File: src/rtl/rv32i_mem_pkg.sv
// rv32i_mem_pkg: shared memory-size default, length width and loader state type
package rv32i_mem_pkg;
    localparam int MEM_BYTES_DEF = 256;
    localparam int LEN_W = 16;
    typedef enum logic [2:0] {IDLE, LEN_HI, LEN_LO, LOAD, CHK} loader_state_t;
endpackage

File: src/rtl/imem_loader.sv
// imem_loader: length-prefixed byte stream into the instruction-memory write port; IMEM_LOADER_CHECKSUM_EN adds a trailing checksum byte
module imem_loader
    import rv32i_mem_pkg::*;
#(
    parameter int MEM_BYTES = MEM_BYTES_DEF,
    parameter int ADDR_W    = 8,
    parameter int BASE_ADDR = 0
) (
    input  logic              clk,
    input  logic              reset,
    input  logic              start,
    input  logic              in_valid,
    input  logic [7:0]        in_data,
    output logic              in_ready,
    output logic              mem_we,
    output logic [ADDR_W-1:0] mem_addr,
    output logic [7:0]        mem_wdata,
    output logic              busy,
    output logic              done,
    output logic              error,
    output logic              cpu_hold
);
    loader_state_t state_q, state_d;
    logic [LEN_W-1:0] len_q, len_d, idx_q, idx_d, hdr_len;
    logic [ADDR_W-1:0] addr_q, addr_d;
    logic [7:0] wdata_q, wdata_d;
    logic we_q, we_d, done_q, done_d, error_q, error_d, acc;
`ifdef IMEM_LOADER_CHECKSUM_EN
    logic [7:0] sum_q, sum_d;
`endif

    assign in_ready  = state_q != IDLE;
    assign acc       = in_valid && in_ready;
    assign hdr_len   = {len_q[15:8], in_data};
    assign mem_we    = we_q;
    assign mem_addr  = addr_q;
    assign mem_wdata = wdata_q;
    assign done      = done_q;
    assign error     = error_q;
    // the core stays held until the final registered write has left the port
    assign busy      = (state_q != IDLE) || we_q;
    assign cpu_hold  = busy;

    // next-state: header decode, range check, payload write staging and status flags
    always_comb begin
        state_d = state_q;
        len_d   = len_q;
        idx_d   = idx_q;
        we_d    = 1'b0;
        addr_d  = addr_q;
        wdata_d = wdata_q;
        done_d  = done_q;
        error_d = error_q;
`ifdef IMEM_LOADER_CHECKSUM_EN
        sum_d   = sum_q;
`endif
        case (state_q)
            IDLE: if (start) begin
                done_d  = 1'b0;
                error_d = 1'b0;
                state_d = LEN_HI;
            end
            LEN_HI: if (acc) begin
                len_d   = {in_data, 8'h00};
                state_d = LEN_LO;
            end
            LEN_LO: if (acc) begin
                len_d = hdr_len;
                idx_d = '0;
`ifdef IMEM_LOADER_CHECKSUM_EN
                sum_d = '0;
`endif
                if (hdr_len == '0) begin
                    done_d  = 1'b1;
                    state_d = IDLE;
                end else if (BASE_ADDR + int'(hdr_len) > MEM_BYTES) begin
                    error_d = 1'b1;
                    state_d = IDLE;
                end else begin
                    state_d = LOAD;
                end
            end
            LOAD: if (acc) begin
                we_d    = 1'b1;
                addr_d  = ADDR_W'(BASE_ADDR + int'(idx_q));
                wdata_d = in_data;
                idx_d   = idx_q + 16'd1;
`ifdef IMEM_LOADER_CHECKSUM_EN
                sum_d   = sum_q + in_data;
`endif
                if (idx_q == len_q - 16'd1) begin
`ifdef IMEM_LOADER_CHECKSUM_EN
                    state_d = CHK;
`else
                    done_d  = 1'b1;
                    state_d = IDLE;
`endif
                end
            end
`ifdef IMEM_LOADER_CHECKSUM_EN
            CHK: if (acc) begin
                done_d  = (sum_q + in_data) == 8'h00;
                error_d = (sum_q + in_data) != 8'h00;
                state_d = IDLE;
            end
`endif
            default: state_d = IDLE;
        endcase
    end

    // state and output registers; reset drops any staged write
    always_ff @(posedge clk) begin
        if (reset) begin
            state_q <= IDLE;
            len_q   <= '0;
            idx_q   <= '0;
            we_q    <= 1'b0;
            addr_q  <= '0;
            wdata_q <= '0;
            done_q  <= 1'b0;
            error_q <= 1'b0;
`ifdef IMEM_LOADER_CHECKSUM_EN
            sum_q   <= '0;
`endif
        end else begin
            state_q <= state_d;
            len_q   <= len_d;
            idx_q   <= idx_d;
            we_q    <= we_d;
            addr_q  <= addr_d;
            wdata_q <= wdata_d;
            done_q  <= done_d;
            error_q <= error_d;
`ifdef IMEM_LOADER_CHECKSUM_EN
            sum_q   <= sum_d;
`endif
        end
    end
endmodule
File: config.mk
export PLATFORM = asap7
export DESIGN_NAME = imem_loader
export DESIGN_NICKNAME = d
export VERILOG_FILES = /design/src/rtl/rv32i_mem_pkg.sv /design/src/rtl/imem_loader.sv
export SDC_FILE = /design/constraint.sdc
export NUM_CORES = 1
export LEC_CHECK = 0
export ABC_CLOCK_PERIOD_IN_PS = 690
export BUFFER_PORTS_ARGS = -buffer_cell BUFx2_ASAP7_75t_R
export CORE_UTILIZATION = 36
export CORNER = WC
export CTS_CLUSTER_SIZE = 10
export DETAILED_ROUTE_END_ITERATION = 6
export GPL_ROUTABILITY_DRIVEN = 0
export SYNTH_ARGS = -nofsm -noshare
export SYNTH_HDL_FRONTEND = slang
export SYNTH_SLANG_ARGS = --single-unit
File: constraint.sdc
# times in ps, capacitances in fF
create_clock -name clk -period 690 [get_ports clk]
set_input_delay 0 -clock clk [delete_from_list [all_inputs] [get_ports clk]]
set_output_delay 0 -clock clk [all_outputs]
set_load 1 [all_outputs]
# Word-level counts from Yosys, hierarchy flattened

Index checks and enable logic that the tools add are counted.

$add $sub $neg: 2
Magnitude comparators: 1
Equal/unequal tests: 12
Muxes and demuxes: 25
Bitwise logic cells: 2
Reductions and logical operators: 17

Operators by type and width:

| kind                                                            | count |
|---|---|
| one-hot mux 16 bit (2 select lines)                             | 2 |
| two-way mux 16 bit                                              | 3 |
| adder 16 x 1 -> 16 bit (second input constant)                  | 1 |
| equality test 16 bit                                            | 1 |
| greater-than comparator 16 x 9 -> 1 bit (second input constant) | 1 |
| zero test 16 bit                                                | 1 |
| != test 2 bit (second input constant)                           | 8 |
| subtractor 16 x 1 -> 16 bit (second input constant)             | 1 |
| two-way mux 3 bit                                               | 5 |
| one-hot mux 3 bit (4 select lines)                              | 1 |
| AND reduction 5 bit                                             | 2 |
| two-way mux 1 bit                                               | 9 |
| AND reduction 3 bit                                             | 3 |
| two-way mux 8 bit                                               | 1 |
| equality test 3 x 2 -> 1 bit (second input constant)            | 2 |
| AND reduction 6 bit                                             | 1 |
| nonzero test 2 bit                                              | 3 |
| nonzero test 3 bit                                              | 2 |
| two-way mux 2 bit                                               | 2 |
| equality test 3 x 1 -> 1 bit (second input constant)            | 1 |
| zero test 3 bit                                                 | 1 |
| one-hot mux 1 bit (3 select lines)                              | 1 |
| inverter 1 bit                                                  | 2 |
| one-hot mux 1 bit (2 select lines)                              | 1 |
| 4 further kinds                                                 | 4 |

Register bits: 54

# Depth between registers and ports, before layout

Gate-level depths: netlist (run 1).

Word-level depth: 5
Gate-level depth with buffers: 8
Depth with buffers taken out: 6

# Worst setup path after synthesis (run 1)

Ideal clock, no wire load.

Kind: register -> register
From: register idx_q[2]
To: register idx_q[15]
Data arrival time: 495.5 ps
Data required time: 662.4 ps
Slack: 166.9 ps
Cell stages (with the launch flop): 7
Path buffers: 0
Path through: DFFHQNx1 > OR5x1 > OR4x1 > OR5x1 > OR3x1 > XOR2x2 > AND2x4

Cells in the longest elaborated chain, start to end: 3

Ends and longest elaborated chain:

| what                                | line               | text |
|---|---|---|
| start, declared                     | imem_loader.sv:24  | `logic [LEN_W-1:0] len_q, len_d, idx_q, idx_d, hdr_len;` |
| start signal, assigned              | imem_loader.sv:128 | `idx_q <= idx_d;` |
| adder 16 x 1 -> 16 bit              | imem_loader.sv:87  | `idx_d = idx_q + 16'd1;` |
| two-way mux 16 bit                  | imem_loader.sv:83  | `LOAD: if (acc) begin` |
| one-hot mux 16 bit (2 select lines) | imem_loader.sv:57  | `case (state_q)` |

No other way between the ends. The select of a mux whose other input is x is not followed.
A chain may end at the register's enable or synchronous reset.

# Final worst setup path (run 1)

Same ends and word-level chain as after synthesis.

==> impl_metrics.csv, run 1 <==
group,metric,value,unit
pwr,intPower,0.1104,mW
floorplanning,fp.dieH,13.17,um
pwr,seqPwrFrac,0.512,
min_path,hold_path_class,"input pin to register",
route,wl,896,um
timing,skew,6.682,ps
global_route,grt_max_degree,25,
route,vias,3241,
pwr,comb_power_share,0.217,
setup_path,crit_fanout,7,
setup_path,timing.reg2reg.setup_slack,141,ps
setup_path,critPathCaptureType,"register",
cells_and_area,final-instance-count-excl-fill,472,
setup_path,max_stage_delay,111,ps
clocking,numCtsBuffers,5,
pwr,irDropWorstVdd,1063,uV
clocking,cts_root_buffer,"BUFx4",
timing,worst_slack,140.6,ps
clocking,cts_tree,"done",
timing,clock.fmax,1820,MHz
setup_path,cp_top_family,"simple AND/OR/NAND/NOR gates",
synth,synth_nets,379,
cells_and_area,fin_nets,401,
clocking,cts-resized-gates,0,
clocking,clk_latency,86,ps
setup_path,worst-setup-path-type,"register to register",
clocking,clk_pin_slew,46,ps
timing,hold_viol,0,
min_path,hold-path-endpoint,"done",
setup_path,crit_chain,"OR5x1, OR4x1, OR5x1, OR3x1, XOR2x2, AND2x4",
pwr,pwr-share-clk,0.272,
global_route,grt-ovfl-total,0,
synth,seq_area_frac_synth,0.3440,
synth,ys_seq_elements,53,
synth,synth_top_area_share,0.3440,
cells_and_area,antenna_cells,0,
timing,relSlewSlack,0.3672,
pwr,swShare,0.2673,
route,wl_per_cell,1.898,um
synth,syn_inst,367,
clocking,clock_path_buffers,2,
timing,setup_violations,0,
placement,placed_cells,440,
floorplanning,io_pins,34,
setup_path,critical_path.slowest_cell,"DFFHQNx1",
floorplanning,die_w,13.17,um
setup_path,start_kind,"register",
floorplanning,die_area,173.4,um2
setup_path,path_buf_inv,0,
global_route,grtUsageTotal,0.06332,
pwr,p_switching,0.04053,mW
timing,worstMarginPinSlew,202.5,ps
global_route,grt_pass1_wl,1450,um
cells_and_area,area_growth,9.640,%
placement,dp_hpwl,640.5,um
pwr,power.leakage,658.4,nW
route,vias_per_cell,6.867,
setup_path,r2r_end,"idx_q[15]",
run_status,status,"finished, final reports clean",
synth,synth_warnings,1,
synth,ys_top_cells_by_area,"DFFHQNx1 (34%), OA211x2 (7.3%), BUFx2 (7.0%)",
route,dr_wl_m3,428,um
synth,netlist_area,44.92,um2
floorplanning,initial_core_util,0.3648,
pwr,p_per_area,3078,nW/um2
route,topRoutingLayerUsed,"M5",
clocking,cts_sinks,53,
run,drv_cap,0,
setup_path,cp.required,757,ps
setup_path,cp.arrival,617,ps
synth,synth_area_leader_cell,"DFFHQNx1",
clocking,htreeDepth,2,
setup_path,r2r_start,"idx_q[2]",
synth,postSynthAreaPerCell,0.1224,um2
timing,timing.final.crit_period,549.4,ps
min_path,whs_path_depth,5,
placement,place_ws,147.3,ps
synth,synth_cell_types,35,
setup_path,worst_path_most_repeated_cell,"OR5x1",
timing,rsz0062_at_grt,"no",
route,dr.first_iter.drc_count,88,
route,m4_length,66,um
min_path,holdCritStartpoint,"start",
cells_and_area,layout-drive-gt1-share,0.4026,
setup_path,reg2reg_depth,6,
route,first_pass_iters,4,
floorplanning,std_cell_rows,41,
floorplanning,core,123.1,um2
timing,setup_tns,0,ps
timing,slew_violations,0,
route,final_antenna_net_count,0,
global_route,grt_pass1_vias,2992,
timing,period_share,0.7962,
route,drc,0,
placement,port-buffer-count,33,
route,wl_m2,367,um
[power by group through the flow]
stage                     logic [mW]  clock network [mW]  registers (mW)
after floorplan               0.0281                   0          0.0798
after global placement        0.0308                   0          0.0807
after detailed placement      0.0308                   0          0.0808
after CTS                     0.0327              0.0424          0.0776
after global routing          0.0343              0.0442          0.0778
final                         0.0328              0.0412          0.0776
[synthesized netlist by cell type]
cell,instances
AOI22x1,1
AND2x4,1
OA211x2,28
NAND2x1,18
AND3x1,13
AO32x1,12
OR3x1,16
AND4x2,1
BUFx6f,1
OA221x2,1
OA22x2,1
AO221x1,1
NOR2x1,8
DFFHQNx1,53
MAJx2,1
NAND3x1,2
AOI21x1,2
OR5x1,4
BUFx2,43
OA21x2,4
XNOR2x2,16
INVx1,50
AND4x1,8
AOI221x1,1
OAI21x1,4
XOR2x2,10
AO21x1,30
AND5x2,1
BUFx3,1
OR2x2,3
AND2x2,22
NOR3x1,1
OR4x1,4
AO22x1,2
AND5x1,3
[timing repair]
item / in CTS / in global routing
hold buffers: 24 / 0
setup buffers: 0 / 0
hold endpoints to repair: 28 / 0
[cell usage in the layout (no fill, tap or decap), types with 3 or more instances in the layout]
cell type | synthesis | routed
OAI21x1 | 4 | 4
OR2x2 | 3 | 3
AO32x1 | 12 | 12
XNOR2x2 | 16 | 16
AO21x1 | 30 | 30
NOR2x1 | 8 | 8
BUFx2 | 43 | 60
OA21x2 | 4 | 4
BUFx4 | 0 | 5
OR3x1 | 16 | 16
OR5x1 | 4 | 4
OA211x2 | 28 | 28
NAND2x1 | 18 | 18
AND2x2 | 22 | 22
AND4x1 | 8 | 8
INVx1 | 50 | 50
AND3x1 | 13 | 13
OR4x1 | 4 | 4
XOR2x2 | 10 | 10
DFFHQNx1 | 53 | 53
AND5x1 | 3 | 3
[final cells by class]
class	count	area, um2
Sequential cell	53	15.45
Clock inverter	1	0.1021
Inverter	50	2.187
Clock buffer	7	0.8311
Timing Repair Buffer	60	4.374
Multi-Input combinational cell	219	23.91
Fill cell	632	73.89
Tap cell	82	2.391
[kinds of logic after synthesis]
kind of cell	count (synthesis)	synth area share
AND/OR/NAND/NOR	105	0.2243
buffers and inverters	95	0.1237
AO/OA/AOI/OAI	87	0.2123
flip-flops	53	0.3440
XOR/XNOR	26	0.09283
adder cells (fa/ha/maj)	1	0.002921
[tightest hold or removal path, delay by kind of cell]
kind | cells | cell delay [ps]
compound gates | 2 | 46
buf+inv | 3 | 68
[worst max path at each step]
| stage | startpoint | end | slack (ps) | cells after the start |
|---|---|---|---|---|
| 2_1_floorplan | idx_q[2] | idx_q[15] | 167 | 6 |
| 3_3_place_gp | idx_q[2] | idx_q[15] | 151 | 6 |
| 3_5_place_dp | idx_q[2] | idx_q[15] | 147 | 6 |
| 4_1_cts | idx_q[2] | idx_q[15] | 142 | 6 |
| 5_1_grt | idx_q[2] | idx_q[15] | 124 | 6 |
| 6_report | idx_q[2] | idx_q[15] | 141 | 6 |
[metal layers]
layer  GRT usage  up-vias
M7             0        -
M6             0        0
M5       0.02073        0
M4       0.01408       30
M3        0.1260      171
M2        0.1478     1759
M1             -     1281
[registers in the layout (all words and copies together) (netlist names)]
signal and flops:
mem_addr 8, done 1, mem_wdata 8, mem_we 1, error 1, idx_q 16
state_q 2, len_q 16
[through the flow]
step           power, mW    util  hold slack, ps  area, um2
2_1_floorplan     0.1079       -          -8.678      44.92
4_1_cts           0.1527  0.4000           1.402      49.25
5_1_grt           0.1563  0.4000           1.041      49.25
3_5_place_dp      0.1115  0.3782           32.86      46.57
6_report          0.1516  0.4000           2.470      49.25
3_3_place_gp      0.1115  0.3782           32.33      46.57
No activity file was read; power rests on OpenSTA's default activity.
==> inputs of run 2 (changes only) <==
--- a/config.mk
+++ b/config.mk
@@ -5,7 +5,8 @@
 export SDC_FILE = /design/constraint.sdc
 export NUM_CORES = 1
 export LEC_CHECK = 0
-export ABC_CLOCK_PERIOD_IN_PS = 690
+export ABC_AREA = 1
+export ABC_CLOCK_PERIOD_IN_PS = 460
 export BUFFER_PORTS_ARGS = -buffer_cell BUFx2_ASAP7_75t_R
 export CORE_UTILIZATION = 36
 export CORNER = WC
==> constraint.sdc (replaced) <==
# times in ps, capacitances in fF
create_clock -name clk -period 460 [get_ports clk]
set_input_delay 0 -clock clk [delete_from_list [all_inputs] [get_ports clk]]
set_output_delay 0 -clock clk [all_outputs]
set_load 1 [all_outputs]
==> run 2 against run 1 <==
Effect of this change: the run now ends with negative setup slack unresolved; sequential cell count unchanged; first-iteration DRC count shrank 39%; cell count increased by 21%; total power grew 79%; sequential power increased by 55%; sequential share of layout area down 4.3 points; critical path type unchanged; largest cell class unchanged.
==> impl_metrics.csv, run 2 <==
group,metric,value,unit
timing,setup_violations,1,
route,wl_per_cell,1.763,um
route,drc,0,
setup_path,start_kind,"register",
timing,worst_slack,-1.939,ps
cells_and_area,fillCellCount,672,
global_route,grtUsageTotal,0.06947,
cells_and_area,layout_common_cells,"BUFx2 (95), INVx1 (73), DFFHQNx1 (53)",
setup_path,critical_path.slowest_cell,"DFFHQNx1",
setup_path,worst-setup-path-type,"register to register",
pwr,irDropWorstVdd,1523,uV
floorplanning,die_area,185.4,um2
floorplanning,die_w,13.62,um
cells_and_area,fin_nets,497,
timing,worstMarginPinSlew,194.6,ps
timing,slew_violations,0,
setup_path,cp_top_family,"simple AND/OR/NAND/NOR gates",
synth,ys_seq_elements,53,
floorplanning,io_pins,34,
pwr,power.leakage,758.2,nW
clocking,clock_path_buffers,2,
global_route,grt_max_degree,37,
timing,relSlewSlack,0.3920,
cells_and_area,ff_latch_area,15.45,um2
setup_path,path_buf_inv,0,
synth,yosysMostFrequentCell,"INVx1",
synth,ys_top_cells_by_count,"INVx1 (73), DFFHQNx1 (53), NAND2x1 (42)",
run,drv_cap,0,
cells_and_area,top_regs,"idx_q x16, len_q x16",
global_route,grt_pass1_vias,3237,
timing,timing.final.crit_period,461.9,ps
route,dr.first_iter.drc_count,54,
setup_path,timing.reg2reg.setup_slack,-2,ps
synth,netlist_area,48.58,um2
global_route,grt-ovfl-total,0,
synth,synth_warnings,1,
setup_path,r2r_start,"len_q[1]",
setup_path,max_stage_delay,110,ps
timing,hold_viol,0,
clocking,cts_tree,"done",
global_route,grt_pass1_wl,1599,um
synth,synth_top_area_share,0.3181,
run_status,status,"finished with violations",
synth,synth_cell_types,31,
timing,period_share,1.004,
synth,synth_nets,422,
clocking,clk_latency,88,ps
cells_and_area,final_common_cell,"BUFx2",
floorplanning,fp.dieH,13.62,um
clocking,htreeDepth,2,
clocking,numCtsBuffers,5,
setup_path,crit_fanout,4,
cells_and_area,multiInputGateArea,27.92,um2
route,vias_per_cell,6.148,
floorplanning,std_cell_rows,42,
setup_path,critPathCaptureType,"register",
setup_path,cp.arrival,533,ps
synth,yosys_most_used_dff,"DFFHQNx1",
synth,synth_area_leader_cell,"DFFHQNx1",
route,final_antenna_net_count,0,
min_path,holdCritStartpoint,"in_data[1]",
cells_and_area,area_growth,17.65,%
clocking,clk_pin_slew,44,ps
timing,fin_hold_ws,5.663,ps
clocking,cts_sinks,53,
route,wl,1003,um
cells_and_area,final-instance-count-excl-fill,569,
floorplanning,initial_core_util,0.3707,
synth,async_flop_share,0,
cells_and_area,postLayoutCoreUtil,0.4361,
setup_path,cp.required,531,ps
synth,ys_top_cells_by_area,"DFFHQNx1 (32%), NAND2x1 (7.6%), OA21x2 (7.1%)",
setup_path,crit_chain,"NAND3x1, NOR2x1, XOR2x2, XOR2x2, NAND2x1, NOR3x1, AOI21x1, NOR2x1, AOI21x1",
cells_and_area,layout-drive-gt1-share,0.4309,
route,first_pass_iters,4,
timing,skew,6.506,ps
clocking,cts_root_buffer,"BUFx4",
synth,syn_inst,410,
timing,clock.fmax,2165,MHz
placement,port-buffer-count,33,
pwr,p_per_area,4738,nW/um2
synth,seq_area_frac_synth,0.3181,
placement,dp_hpwl,785,um
setup_path,crit_start,"len_q[1]",
placement,placed_cells,530,
cells_and_area,antenna_cells,0,
route,vias,3498,
run_status,violations,"negative setup slack",
floorplanning,core,131.0,um2
min_path,hold_path_class,"input pin to register",
timing,rsz0062_at_grt,"yes",
placement,place_ws,-1.713,ps
synth,postSynthAreaPerCell,0.1185,um2
-- run 2: per-stage QoR --
stage	power [mW]	setup TNS (ps)	cell area, um2
6_report	0.2708	-1.939	57.15
5_1_grt	0.2805	-69.54	57.15
4_1_cts	0.2719	-4.451	56.32
3_5_place_dp	0.2182	-1.713	53.79
3_3_place_gp	0.2177	0	53.79
2_1_floorplan	0.2027	0	48.64
-- run 2: worst register-to-register path: cells and delay by family, from the launching register on --
kind	cells	stage delay (ps)
AOI/OAI and AO/OA	2	50
xor gates and xnor gates	2	101
DFF	1	110
and+or+nand+nor	5	185
-- run 2: kinds of logic (layout without fill, tap and decap cells) --
logic type	Yosys count	count (layout)	share of synthesized area
flops	53	53	0.3181
xor+xnor	18	18	0.06002
buf+inv	105	180	0.1134
simple gates	135	135	0.2848
compound gates	99	99	0.2236
-- run 2: worst paths after layout --
| path | cells after the start | endpoint |
|---|---|---|
| worst min register to register | 1 | done |
| worst max-delay path | 9 | state_q[0] |
| worst max register to register | 9 | state_q[0] |
| worst min-delay path | 4 | len_q[1] |
-- run 2: area by class of cell --
type / count / area share
multi-input cells: 252 / 0.4885
repair buffers: 97 / 0.1265
inverters: 76 / 0.05944
clock buffers: 7 / 0.01224
flip-flops and latches: 53 / 0.2704
well taps: 84 / 0.04286
-- run 2: metal layers --
metal  global-route usage  up-vias  wire, um
M4                0.02296       23        81
M7                      0        -         0
M3                 0.1374      144       476
M5                0.01851        2        23
M1                      -     1449         -
M6                      0        0         0
M2                 0.1596     1880       422
-- run 2: timing repair --
item                       4_1_cts  5_1_grt
hold buffers                    25        1
pin swaps                        0        8
setup buffers                    0        6
resized for setup                1        5
setup endpoints to repair        2        6
hold endpoints to repair        32        2
-- run 2: where the power goes --
group          total (mW)  switching [mW]  leakage, nW  internal (mW)
Sequential          0.120         0.00497          135          0.115
Combinational      0.0974          0.0511          612         0.0457
Clock              0.0532          0.0330         11.1         0.0202
==> inputs of run 3 (changes only) <==
--- a/config.mk
+++ b/config.mk
@@ -5,7 +5,6 @@
 export SDC_FILE = /design/constraint.sdc
 export NUM_CORES = 1
 export LEC_CHECK = 0
-export ABC_AREA = 1
 export ABC_CLOCK_PERIOD_IN_PS = 460
 export BUFFER_PORTS_ARGS = -buffer_cell BUFx2_ASAP7_75t_R
 export CORE_UTILIZATION = 36
==> run 3 against run 2 <==
Effect of this change: the run still ends with negative setup slack unresolved; cell count decreased by 9.7%; design area decreased by 7.8%; setup slack got worse by 22 ps; clock skew increased by 0.39 ps; sequential share of layout area increased by 2.3 points; worst hold slack got worse by 4.9 ps; routed wire length decreased by 2.6%; combinational power decreased by 43%; global-route usage about the same; critical path depth decreased by 3.
==> impl_metrics.csv, run 3 (synthesis gave the netlist of run 1 again) <==
group,metric,value,unit
run_status,status,"finished with violations",
run_status,violations,"negative setup slack",
min_path,hold_path_class,"input pin to register",
floorplanning,core,123.1,um2
route,final_antenna_net_count,0,
setup_path,max_stage_delay,105,ps
timing,fin_hold_ws,0.7315,ps
route,wl_per_cell,1.901,um
clocking,htreeDepth,2,
global_route,grtUsageTotal,0.06909,
timing,rsz0062_at_grt,"yes",
cells_and_area,layout-drive-gt1-share,0.4653,
setup_path,worst-setup-path-type,"register to register",
cells_and_area,antenna_cells,0,
global_route,grt_max_degree,31,
clocking,clk_latency,87,ps
clocking,cts_root_buffer,"BUFx4",
cells_and_area,area_growth,17.36,%
setup_path,critical_path.slowest_cell,"DFFHQNx1",
timing,timing.final.crit_period,483.9,ps
timing,clock.fmax,2067,MHz
timing,skew,6.898,ps
route,dr.first_iter.drc_count,101,
setup_path,cp_top_family,"simple AND/OR/NAND/NOR gates",
setup_path,worst_path_most_repeated_cell,"OR5x1",
timing,period_share,1.052,
setup_path,cp.arrival,569,ps
setup_path,critPathCaptureType,"register",
clocking,cts_tree,"done",
setup_path,reg2reg_depth,6,
pwr,power.leakage,725.5,nW
setup_path,crit_chain,"AND5x2, AND3x1, XNOR2x2, OR5x1, OR5x1, OA211x2",
floorplanning,io_pins,34,
timing,worst_slack,-23.88,ps
clocking,clk_pin_slew,48,ps
timing,slew_violations,0,
timing,hold_viol,0,
timing,setup_tns,-56.23,ps
placement,port-buffer-count,33,
global_route,grt_pass1_vias,3233,
setup_path,start_kind,"register",
route,vias,3443,
global_route,grt_pass1_wl,1563,um
timing,relSlewSlack,0.6724,
clocking,numCtsBuffers,5,
floorplanning,die_area,173.4,um2
floorplanning,die_w,13.17,um
global_route,grt-ovfl-total,0,
setup_path,path_depth,6,
pwr,p_per_area,4353,nW/um2
setup_path,crit_fanout,5,
setup_path,cp.required,545,ps
cells_and_area,layout_common_cells,"BUFx2 (98), DFFHQNx1 (53), INVx1 (50)",
floorplanning,fp.dieH,13.17,um
route,wl,977,um
route,first_pass_iters,3,
min_path,whs_path_depth,4,
route,drc,0,
timing,worstMarginPinSlew,104.8,ps
run,drv_cap,0,
cells_and_area,top_regs,"idx_q x16, len_q x16",
setup_path,path_buf_inv,0,
cells_and_area,fillCellCount,642,
route,vias_per_cell,6.698,
timing,setup_violations,3,
floorplanning,std_cell_rows,41,
cells_and_area,final_common_cell,"BUFx2",
clocking,clock_path_buffers,2,
cells_and_area,fin_nets,444,
pwr,irDropWorstVdd,2095,uV
placement,dp_hpwl,724,um
pwr,power,0.2295,mW
clocking,cts_sinks,53,
floorplanning,initial_core_util,0.3648,
-- run 3: cell types whose count changed in the layout (fill, tap and decap cells not counted), sizes merged, moves of 7 or more --
cell   delta
AOI21    -12
XNOR2    +10
AO21     +21
AND2      +7
OA21     -30
NOR2     -24
OAI21    -12
INV      -26
NAND2    -31
OA211    +16
-- run 3: stage by stage --
step                utilization  cells  cell area [um2]  worst slack (ps)
floorplan                     -    367            44.94            -57.26
global placement         0.4008    476            49.35            -15.89
detailed placement       0.4008    476            49.35            -18.69
CTS                      0.4258    511            52.43            -22.19
global route             0.4281    514            52.72            -32.57
finish                   0.4281    514            52.72            -23.88
-- run 3: path summary, 6_finish.rpt --
path / start / end / slack [ps]
setup reg to reg: len_q[1] / state_q[1] / -24
hold / removal: in_data[2] / len_q[2] / 0.7
hold reg to reg: error / error / 77
setup / recovery: len_q[1] / state_q[1] / -24
-- run 3: routing by layer --
metal / global-route usage / wire length, um
M2: 0.1643 / 405
M3: 0.1351 / 468
M4: 0.01749 / 71
M5: 0.02049 / 31
M6: 0 / 0
M7: 0 / 0
-- run 3: final cells by class --
cell class | count | area, um2 | area share
Clock buffer | 6 | 0.7144 | 0.01355
Tap cell | 82 | 2.391 | 0.04535
Multi-Input combinational cell | 219 | 23.98 | 0.4549
Timing Repair Buffer | 103 | 7.669 | 0.1455
Clock inverter | 1 | 0.3208 | 0.006084
Inverter | 50 | 2.187 | 0.04148
Sequential cell | 53 | 15.45 | 0.2931
-- run 3: where the power goes --
part | leakage, nW | internal [mW] | switching (mW)
registers | 135 | 0.112 | 0.00268
clock network | 14.4 | 0.0240 | 0.0355
logic | 576 | 0.0299 | 0.0250
total | 726 | 0.166 | 0.0632
-- run 3: worst min-delay path: stages --
cell and delay [ps]:
BUFx2 23, BUFx2 30, AO32x1 35, AND2x2 27
-- run 3: repair_timing --
| action | 4_1_cts | 5_1_grt |
|---|---|---|
| resized for setup | 0 | 2 |
| hold buffers | 26 | 1 |
| setup endpoints to repair | 6 | 17 |
| setup buffers | 2 | 2 |
| pin swaps | 6 | 3 |
| hold endpoints to repair | 28 | 1 |
